<file path="config.mk">
export PLATFORM = asap7
export DESIGN_NAME = dti_bincnt_seq
export DESIGN_NICKNAME = d
export VERILOG_FILES = /design/src/rtl/dti_bincnt_seq.sv
export SDC_FILE = /design/constraint.sdc
export NUM_CORES = 1
export LEC_CHECK = 0
export BUFFER_PORTS_ARGS = -buffer_cell BUFx2_ASAP7_75t_R
export CAP_MARGIN = 40
export CORE_UTILIZATION = 50
export CORNER = WC
export DETAILED_ROUTE_END_ITERATION = 10
export PLACE_DENSITY = 0.75
export SKIP_CTS_REPAIR_TIMING = 1
export SYNTH_ARGS = -nofsm -noshare
export SYNTH_HDL_FRONTEND = slang
export SYNTH_SLANG_ARGS = --single-unit
</file>
<file path="constraint.sdc">
# times in ps, capacitances in fF
create_clock -name clk -period 380 [get_ports clk]
set_input_delay 0 -clock clk [delete_from_list [all_inputs] [get_ports clk]]
set_output_delay 0 -clock clk [all_outputs]
set_load 5 [all_outputs]
</file>
<file path="src/rtl/dti_bincnt_seq.sv">
// dti_bincnt_seq: job sequencer for the dti_bincnt_ckprn binary counter.
// Queues count-target jobs in a small FIFO, then for each job loads the
// counter, enables it until it reports done (or a watchdog expires) and
// retires the job with a job_done or job_err pulse.
//
// Job handshake: a job transfers on every rising edge where job_valid and
// job_ready are both high. job_ready depends only on FIFO occupancy (never
// on job_valid), and job_target must be stable whenever job_valid is high.
module dti_bincnt_seq #(
    parameter int CNT_W   = 3,
    parameter int DEPTH   = 4,
    parameter int TIMEOUT = 16
) (
    input  logic                     clk,
    input  logic                     reset,
    input  logic                     job_valid,
    input  logic [CNT_W-1:0]         job_target,
    output logic                     job_ready,
    output logic [CNT_W-1:0]         cnt_count_to,
    output logic                     cnt_load,
    output logic                     cnt_count_en,
    input  logic                     cnt_done,
    output logic                     job_done,
    output logic                     job_err,
    output logic [7:0]               jobs_done,
    output logic [$clog2(DEPTH):0]   fifo_level,
    output logic                     busy
);

    localparam int AW   = $clog2(DEPTH);
    localparam int WD_W = $clog2(TIMEOUT);
    localparam logic [AW:0]     DEPTH_L = (AW + 1)'(DEPTH);
    localparam logic [WD_W-1:0] WD_LAST = WD_W'(TIMEOUT - 1);

    typedef enum logic [1:0] {
        S_IDLE,
        S_LOAD,
        S_RUN,
        S_RETIRE
    } state_t;

    state_t           state;
    state_t           state_nx;

    logic [CNT_W-1:0] mem [DEPTH];
    logic [AW-1:0]    wr_ptr;
    logic [AW-1:0]    rd_ptr;
    logic [AW:0]      count;
    logic             full;
    logic             empty;
    logic             push;
    logic             pop;

    logic [WD_W-1:0]  wd;
    logic             status_ok;

    assign full       = (count == DEPTH_L);
    assign empty      = (count == '0);
    assign push       = job_valid && !full;
    assign job_ready  = !full;
    assign fifo_level = count;
    assign busy       = (state != S_IDLE);

    // FIFO storage: written on every accepted job; contents need no reset.
    always_ff @(posedge clk) begin
        if (push) begin
            mem[wr_ptr] <= job_target;
        end
    end

    // FIFO pointers and occupancy; a pop never coincides with a full FIFO push.
    always_ff @(posedge clk) begin
        if (reset) begin
            wr_ptr <= '0;
            rd_ptr <= '0;
            count  <= '0;
        end else begin
            if (push) begin
                wr_ptr <= wr_ptr + 1'b1;
            end
            if (pop) begin
                rd_ptr <= rd_ptr + 1'b1;
            end
            case ({push, pop})
                2'b10:   count <= count + 1'b1;
                2'b01:   count <= count - 1'b1;
                default: count <= count;
            endcase
        end
    end

    // Next-state and counter-control decode; the head is popped whenever
    // the FSM enters LOAD.
    always_comb begin
        state_nx     = state;
        pop          = 1'b0;
        cnt_load     = 1'b0;
        cnt_count_en = 1'b0;
        job_done     = 1'b0;
        job_err      = 1'b0;
        case (state)
            S_IDLE: begin
                if (!empty) begin
                    state_nx = S_LOAD;
                    pop      = 1'b1;
                end
            end
            S_LOAD: begin
                cnt_load = 1'b1;
                state_nx = S_RUN;
            end
            S_RUN: begin
                cnt_count_en = 1'b1;
                // cnt_done has priority over the watchdog in the same cycle.
                if (cnt_done || (wd == WD_LAST)) begin
                    state_nx = S_RETIRE;
                end
            end
            S_RETIRE: begin
                job_done = status_ok;
                job_err  = !status_ok;
                if (!empty) begin
                    state_nx = S_LOAD;
                    pop      = 1'b1;
                end else begin
                    state_nx = S_IDLE;
                end
            end
            default: begin
                state_nx = S_IDLE;
            end
        endcase
    end

    // State register, target latch, watchdog, retire status and job counter.
    always_ff @(posedge clk) begin
        if (reset) begin
            state        <= S_IDLE;
            cnt_count_to <= '0;
            wd           <= '0;
            status_ok    <= 1'b0;
            jobs_done    <= '0;
        end else begin
            state <= state_nx;
            if (pop) begin
                cnt_count_to <= mem[rd_ptr];
            end
            if (state == S_LOAD) begin
                wd <= '0;
            end else if (state == S_RUN) begin
                wd <= wd + 1'b1;
            end
            // Only the value captured on the final RUN cycle matters.
            if (state == S_RUN) begin
                status_ok <= cnt_done;
            end
            if ((state == S_RETIRE) && status_ok) begin
                jobs_done <= jobs_done + 1'b1;
            end
        end
    end

endmodule

</file>
==> results of run 1 <==
==> worst register-to-register path: stages (launching register included) <==
cell and delay (ps):
DFFHQNx1 89, OR5x1 90, BUFx2 45, OR3x1 53
NAND2x1 19, AND3x1 38
==> worst max path at each step <==
stage | slack, ps | depth (start not counted) | start | end
floorplan | 13 | 4 | state[1] | jobs_done[6]
global placement | 35 | 5 | state[1] | jobs_done[4]
detailed placement | 33 | 5 | state[1] | jobs_done[4]
CTS | 19 | 5 | state[1] | cnt_count_en
global route | 9 | 4 | state[0] | job_err
finish | 28 | 5 | state[1] | jobs_done[4]
==> per-layer routing <==
layer / vias to the layer above / GRT usage / routed length [um]
M7: - / 0 / 0
M2: 1021 / 0.136 / 188
M3: 64 / 0.109 / 198
M6: 0 / 0 / 0
M1: 819 / - / -
M4: 19 / 0.0277 / 32
M5: 0 / 0.0255 / 18
==> stage by stage <==
stage | util | setup slack [ps] | total power [uW]
floorplan | - | 13.0 | 233
global placement | 0.578 | 34.8 | 245
detailed placement | 0.578 | 32.7 | 246
CTS | 0.595 | 18.9 | 302
global route | 0.623 | 8.81 | 317
finish | 0.623 | 27.9 | 306
==> registers in the layout (all words and copies together), names as in the netlist, 2 cells and up <==
register      count
rd_ptr            2
state             2
wd                4
jobs_done         8
mem              12
cnt_count_to      3
fifo_level        3
wr_ptr            2
==> kinds of logic after synthesis <==
| group | synth area share |
|---|---|
| AND/OR/NAND/NOR | 0.275 |
| buffers and inverters | 0.106 |
| flip-flops | 0.400 |
| AO/OA/AOI/OAI | 0.183 |
| XOR/XNOR | 0.0357 |
==> area by class of cell <==
type,count,share of cell area
Sequential cell,37,0.339
Clock buffer,8,0.0265
Tap cell,52,0.0476
Timing Repair Buffer,52,0.120
Multi-Input combinational cell,135,0.419
Inverter,35,0.0480
==> power by group through the flow <==
stage,logic (uW),clock network (uW),registers (uW)
after CTS,108,59.8,134
after global routing,118,63.2,136
after detailed placement,108,0,138
after global placement,107,0,138
final,113,59.5,134
after floorplan,95.9,0,137
==> cell usage in the layout, fill, tap and decap left out, drive strengths merged <==
master,synthesis,routed
DFFHQN,37,37
OAI21,2,2
OA211,16,16
OR5,2,2
AND4,1,1
AND2,6,6
OA21,2,2
XOR2,2,2
AO21,17,17
OR4,5,5
AO221,1,1
AOI211,1,1
AOI21,7,7
NOR2,11,11
OR3,13,13
INV,35,35
XNOR2,4,4
AND3,20,20
BUF,18,60
OR2,6,6
NAND2,19,19
==> results.py, run 1 <==
metrics = {
    "status": {
        "status": "completed",
    },
    "cells_and_area": {
        "layout-drive-gt1-share": 0.367,
        "diodes": 0,
        "area_growth_pct": 18.3,
        "multi_input_area_sq_um": 13.4,
        "num-nets-final": 273,
        "fillCellCount": 284,
        "design_area_sq_um": 31.9,
        "stdcell_count": 319,
        "register_area_sq_um": 10.8,
    },
    "grt": {
        "groute.usage.overall": 0.0605,
        "grt_pass1_vias": 1680,
        "grt_max_degree": 20,
        "grt_overflow": 0,
        "grt_pass1_wl_um": 695,
    },
    "worst_setup_path": {
        "critPathTopFamily": "simple AND/OR/NAND/NOR gates",
        "cp_num_buf_inv": 1,
        "crit_path_top_delay_cell": "OR5x1",
        "cp_max_fo": 4,
        "arrival_ps": 411,
        "path_class": "reg2reg",
        "rrSetupSlack_ps": 28,
        "ff2ff_path_depth": 5,
        "reg2reg_to": "jobs_done[4]",
        "cp-end-kind": "flop",
        "cp-start-kind": "flop",
        "cpPeakStageDelay_ps": 90,
        "cp.required_ps": 439,
        "regToRegStartpoint": "state[1]",
        "cp_cell_sequence": "OR5x1, BUFx2, OR3x1, NAND2x1, AND3x1",
    },
    "synthesis": {
        "synth.cells.most_frequent": "DFFHQNx1, INVx1, AND3x1, NAND2x1, BUFx2",
        "yosysTopAreaCell": "DFFHQNx1",
        "ys_ff_latch": 37,
        "synth_area_sq_um": 26.9,
        "ys_seq_area_frac": 0.400,
        "ys.flop_type": "DFFHQNx1",
        "yosysTopAreaCellShare": 0.400,
        "synth.area.top_cells": "DFFHQNx1, OA211x2, AND3x1, NAND2x1, INVx1",
        "postSynthNetCount": 232,
        "yosysMostFrequentCell": "DFFHQNx1",
        "avgSynthCellArea_sq_um": 0.120,
        "synth_cell_type_count": 22,
        "yosys_warnings": 1,
        "ys_async_sr_fraction": 0,
        "syn_inst": 225,
    },
    "route": {
        "vias_per_cell": 6.03,
        "antenna_left": 0,
        "drt-initial-drc-count": 44,
        "route.vias.total": 1923,
        "drc": 0,
        "wl_um": 437,
        "firstDrtPassIters": 2,
        "wl_per_cell_um": 1.37,
    },
    "sta": {
        "hold_viol": 0,
        "drv_slew": 0,
        "slew_headroom": 0.416,
        "worstMarginPinSlew_ps": 187,
        "rsz0062_at_grt": "false",
        "min_period_ps": 352,
        "fin_crit_sh": 0.926,
        "fin_tns_setup_ps": 0,
        "fin_skew_ps": 8.56,
        "max_freq_mhz": 2840,
        "finalSetupViolations": 0,
        "fin_hold_ws_ps": 6.81,
    },
    "run": {
        "cap_violations": 0,
    },
    "die": {
        "core.rowCount": 26,
        "io_pins": 27,
        "die_area_sq_um": 87.2,
        "die_w_um": 9.34,
        "start_util": 0.526,
        "coreArea_sq_um": 51.2,
        "die_y_um": 9.34,
    },
    "clock_tree": {
        "cts.path.max_buffers": 2,
        "htreeDepth": 2,
        "clk_latency_ps": 79,
        "cts_tree": "done",
        "cts_sinks": 37,
        "clk_pin_slew_ps": 50,
        "clockRootBuffer": "BUFx2",
        "numCtsBuffers": 5,
    },
    "place": {
        "dp_hpwl_um": 312,
        "dp.cells": 292,
        "io_buffers": 26,
        "dpl_cell_area_sq_um": 29.6,
        "gp_congestion": 0.506,
    },
    "power": {
        "p_sw_uw": 102,
        "power_density_nw_per_um2": 9610,
        "seqPwrFrac": 0.438,
        "clock_power_share": 0.194,
        "cellLeakagePower_uw": 0.395,
        "switching_share": 0.332,
        "intPower_uw": 204,
        "pwr-share-comb": 0.367,
        "peakVddDrop_mv": 2.32,
    },
    "min_path": {
        "hold_path_startpoint": "reset",
        "hold_class": "in2reg",
        "hold_end": "fifo_level[2]",
        "holdPathStages": 5,
    },
}
No activity file was read; power rests on OpenSTA's default activity.
==> run 2, diff against run 1 <==
Settings changed: CELL_PAD_IN_SITES_DETAIL_PLACEMENT set to 0, CELL_PAD_IN_SITES_GLOBAL_PLACEMENT set to 2, CORE_UTILIZATION 50 to 33, PLACE_DENSITY 0.75 to unset, PLACE_DENSITY_LB_ADDON set to 0.1.
==> results.py, run 2 (same netlist as run 1, synthesis figures left out) <==
metrics = {
    "clock_tree": {
        "cts_sinks": 37,
        "clockRootBuffer": "BUFx2",
        "cts_tree": "done",
        "numCtsBuffers": 5,
        "cts.path.max_buffers": 2,
        "clk_latency_ps": 79,
        "clk_pin_slew_ps": 56,
        "htreeDepth": 2,
    },
    "grt": {
        "grt_pass1_wl_um": 778,
        "grt_max_degree": 20,
        "groute.usage.overall": 0.0497,
        "grt_pass1_vias": 1729,
        "grt_overflow": 0,
    },
    "worst_setup_path": {
        "ff2ff_path_depth": 5,
        "cp_max_fo": 12,
        "rrSetupSlack_ps": 24,
        "cp.required_ps": 436,
        "reg2reg_to": "fifo_level[2]",
        "arrival_ps": 413,
        "path_class": "reg2reg",
        "cp-end-kind": "flop",
        "cp-start-kind": "flop",
        "regToRegStartpoint": "state[1]",
    },
    "cells_and_area": {
        "diodes": 0,
        "final_cell_mix": "BUFx2, DFFHQNx1, INVx1",
        "largest_register_ffs": 12,
        "num-nets-final": 277,
        "final_common_cell": "BUFx2",
        "reg_top3": "mem (12), jobs_done (8), wd (4)",
        "area_growth_pct": 21.5,
        "layout-drive-gt1-share": 0.380,
        "regMostFlops": "mem",
    },
    "sta": {
        "finalSetupViolations": 0,
        "hold_viol": 0,
        "fin_skew_ps": 7.76,
        "fin_crit_sh": 0.937,
        "max_freq_mhz": 2810,
        "drv_slew": 0,
        "rsz0062_at_grt": "false",
        "slew_headroom": 0.397,
        "worstMarginPinSlew_ps": 193,
        "min_period_ps": 356,
        "fin_tns_setup_ps": 0,
        "fin_hold_ws_ps": 3.00,
    },
    "route": {
        "drt-initial-drc-count": 28,
        "antenna_left": 0,
        "drc": 0,
        "vias_per_cell": 5.50,
        "wl_per_cell_um": 1.42,
        "wl_um": 480,
        "route.vias.total": 1854,
        "firstDrtPassIters": 3,
    },
    "place": {
        "dp_hpwl_um": 367,
        "io_buffers": 26,
        "gp_congestion": 0.489,
    },
    "power": {
        "power_density_nw_per_um2": 9640,
        "peakVddDrop_mv": 2.73,
        "cellLeakagePower_uw": 0.405,
    },
    "min_path": {
        "hold_path_startpoint": "reset",
        "hold_class": "in2reg",
        "holdPathStages": 5,
        "hold_end": "fifo_level[2]",
    },
    "die": {
        "die_y_um": 11.0,
        "core.rowCount": 33,
        "io_pins": 27,
        "die_area_sq_um": 122,
        "start_util": 0.337,
        "die_w_um": 11.0,
        "coreArea_sq_um": 79.9,
    },
    "status": {
        "status": "completed",
    },
    "run": {
        "cap_violations": 0,
    },
}
-- run 2: report_power, final --
| part | leakage, uW | switching (uW) | internal (uW) | total, uW |
|---|---|---|---|---|
| sequential | 0.102 | 12.8 | 121 | 134 |
| clock | 0.0176 | 31.7 | 35.8 | 67.5 |
| combinational | 0.285 | 59.7 | 54.2 | 114 |
| total | 0.405 | 104 | 211 | 316 |
-- run 2: final cells by class --
class                   instances  area (sq um)
clock buffers                   7         0.919
clock inverters                 1        0.0729
fillers                       446          47.1
inverters                      35          1.55
multi-input cells             135          13.4
flip-flops and latches         37          10.8
well taps                      66          1.92
repair buffers                 56          4.11
-- run 2: how the worst max path moves through the flow --
stage	from	to	slack, ps	depth (start not counted)
finish	state[1]	fifo_level[2]	24	5
global route	state[1]	cnt_count_en	6	5
CTS	state[1]	cnt_count_en	8	5
detailed placement	state[1]	jobs_done[4]	31	5
global placement	state[1]	jobs_done[4]	34	5
floorplan	state[1]	jobs_done[6]	13	4
-- run 2: metrics by stage --
| step | utilization | setup WS (ps) | total power (uW) | area, sq um | std cells |
|---|---|---|---|---|---|
| after global placement | 0.380 | 34.2 | 249 | 30.4 | 311 |
| after detailed placement | 0.380 | 31.3 | 248 | 30.4 | 311 |
| after CTS | 0.392 | 7.92 | 313 | 31.3 | 319 |
| after global routing | 0.410 | 6.10 | 328 | 32.7 | 337 |
| final | 0.410 | 23.8 | 316 | 32.7 | 337 |
| after floorplan | - | 13.0 | 233 | 26.9 | 225 |
-- run 2: worst max-delay path: stages (launching register included) --
cell      delay (ps)
DFFHQNx1          91
BUFx3             51
XNOR2x2           69
OR3x1             47
AO221x1           51
AOI21x1           21
-- run 2: per-layer routing --
layer	up-vias	global-route usage	share of wire	routed length (um)
M2	962	0.109	0.43	208
M5	0	0.0177	0.038	18
M4	21	0.0187	0.046	22
M7	-	0	0	0
M6	0	0	0	0
M1	827	-	-	-
M3	44	0.0973	0.48	231
==> run 3, diff against run 2 <==
Settings changed: ABC_AREA set to 1.
==> results.py, run 3 <==
metrics = {
    "grt": {
        "grt_max_degree": 17,
        "grt_pass1_vias": 1688,
        "groute.usage.overall": 0.0487,
        "grt_pass1_wl_um": 759,
        "grt_overflow": 0,
    },
    "place": {
        "pre_cts_slack_ps": 21.3,
        "dp_hpwl_um": 355,
        "gp_congestion": 0.490,
        "dpl_cell_area_sq_um": 31.0,
        "io_buffers": 26,
    },
    "synthesis": {
        "yosysMostFrequentCell": "INVx1",
        "synth_cell_type_count": 29,
        "yosysTopAreaCell": "DFFHQNx1",
        "synth.cells.most_frequent": "INVx1, DFFHQNx1, NAND2x1, NOR2x1, OA21x2",
        "ys.flop_type": "DFFHQNx1",
        "yosysTopAreaCellShare": 0.397,
        "ys_ff_latch": 37,
        "yosys_warnings": 1,
        "ys_async_sr_fraction": 0,
        "synth.area.top_cells": "DFFHQNx1, OA21x2, NAND2x1, NOR2x1, INVx1",
        "syn_inst": 224,
        "synth_area_sq_um": 27.2,
        "postSynthNetCount": 231,
        "ys_seq_area_frac": 0.397,
        "avgSynthCellArea_sq_um": 0.121,
    },
    "cells_and_area": {
        "regMostFlops": "mem",
        "diodes": 0,
        "design_area_sq_um": 33.1,
        "final_common_cell": "BUFx2",
        "fillCellCount": 450,
        "num-nets-final": 284,
        "final_cell_mix": "BUFx2, INVx1, DFFHQNx1",
        "layout-drive-gt1-share": 0.403,
        "reg_top3": "mem (12), jobs_done (8), wd (4)",
        "register_area_sq_um": 10.8,
        "multi_input_area_sq_um": 13.8,
        "largest_register_ffs": 12,
        "area_growth_pct": 21.7,
    },
    "sta": {
        "rsz0062_at_grt": "true",
        "fin_skew_ps": 7.52,
        "fin_crit_sh": 0.991,
        "min_period_ps": 377,
        "worstMarginPinSlew_ps": 193,
        "slew_headroom": 0.396,
        "drv_slew": 0,
        "finalSetupViolations": 0,
        "hold_viol": 0,
        "fin_hold_ws_ps": 11.5,
        "finalWorstSetupSlack_ps": 3.30,
        "max_freq_mhz": 2650,
    },
    "route": {
        "drc": 0,
        "drt-initial-drc-count": 42,
        "firstDrtPassIters": 3,
        "wl_m4_um": 26,
        "route.vias.total": 1820,
        "antenna_left": 0,
        "wl_m3_um": 203,
        "m2_length_um": 223,
        "wl_per_cell_um": 1.36,
        "vias_per_cell": 5.29,
        "wl_um": 468,
    },
    "die": {
        "io_pins": 27,
        "die_w_um": 11.1,
        "coreArea_sq_um": 80.4,
        "start_util": 0.338,
        "die_y_um": 11.1,
        "die_area_sq_um": 123,
        "core.rowCount": 33,
    },
    "status": {
        "status": "completed",
    },
    "worst_setup_path": {
        "critPathTopFamily": "flip-flops",
        "crit_path_top_delay_cell": "DFFHQNx1",
        "cp_num_buf_inv": 2,
        "cp.required_ps": 437,
        "cp_cell_sequence": "BUFx6f, XOR2x2, NOR2x2, BUFx2, NAND2x1, NAND2x1, AND3x1",
        "cpPeakStageDelay_ps": 110,
        "cp-end-kind": "flop",
        "cp_max_fo": 5,
        "arrival_ps": 434,
        "path_class": "reg2reg",
        "cp-start-kind": "flop",
        "cpMostUsedCell": "NAND2x1",
    },
    "clock_tree": {
        "clockRootBuffer": "BUFx2",
        "cts_tree": "done",
        "clk_pin_slew_ps": 57,
        "clk_latency_ps": 80,
        "numCtsBuffers": 5,
        "cts.path.max_buffers": 2,
        "htreeDepth": 2,
        "cts_sinks": 37,
    },
    "run": {
        "cap_violations": 0,
    },
    "power": {
        "peakVddDrop_mv": 2.38,
        "cellLeakagePower_uw": 0.404,
        "power_density_nw_per_um2": 12100,
    },
    "min_path": {
        "hold_class": "in2reg",
    },
}
==> run 3: layer usage <==
metal | GRT usage | part of all wire | up-vias
M1 | - | - | 812
M2 | 0.116 | 0.48 | 952
M3 | 0.0886 | 0.43 | 42
M4 | 0.0191 | 0.056 | 14
M5 | 0.0154 | 0.030 | 0
M6 | 0 | 0 | 0
M7 | 0 | 0 | -
==> run 3: kinds of logic after synthesis <==
| group | after synthesis | share of synthesized area |
|---|---|---|
| xor gates and xnor gates | 3 | 0.0177 |
| buffers and inverters | 49 | 0.0971 |
| and+or+nand+nor | 78 | 0.271 |
| AOI/OAI and AO/OA | 57 | 0.217 |
| DFF | 37 | 0.397 |
==> run 3: worst min-delay path: stages <==
cell,delay (ps)
BUFx2,23
BUFx2,28
OA21x2,36
OA21x2,34
==> run 3: power breakdown <==
group	internal, uW	leakage, uW	switching [uW]
logic	93.8	0.293	103
registers	137	0.103	17.0
clock network	17.2	0.00860	31.1
total	248	0.404	151
==> run 3: stage by stage <==
| step | setup TNS (ps) | cells | util | power, uW |
|---|---|---|---|---|
| 3_3_place_gp | 0 | 317 | 0.385 | 351 |
| 4_1_cts | -7.08 | 325 | 0.393 | 397 |
| 2_1_floorplan | 0 | 224 | - | 318 |
| 5_1_grt | -28.0 | 344 | 0.412 | 416 |
| 6_report | 0 | 344 | 0.412 | 399 |
| 3_5_place_dp | 0 | 317 | 0.385 | 351 |
==> run 3: worst paths after layout <==
path                 from      endpoint  slack (ps)  depth (start not counted)
max              state[0]     rd_ptr[1]           3                          7
min              cnt_done      state[0]          12                          4
max reg2reg      state[0]     rd_ptr[1]           3                          7
min reg2reg  jobs_done[1]  jobs_done[1]          85                          1
==> run 3: cell type report <==
cell class                 count  area share
multi-input combinational    138       0.416
sequential                    37       0.326
timing repair buffer          52       0.117
inverter                      43      0.0639
tap                           66      0.0581
clock buffer                   7      0.0167
clock inverter                 1     0.00220
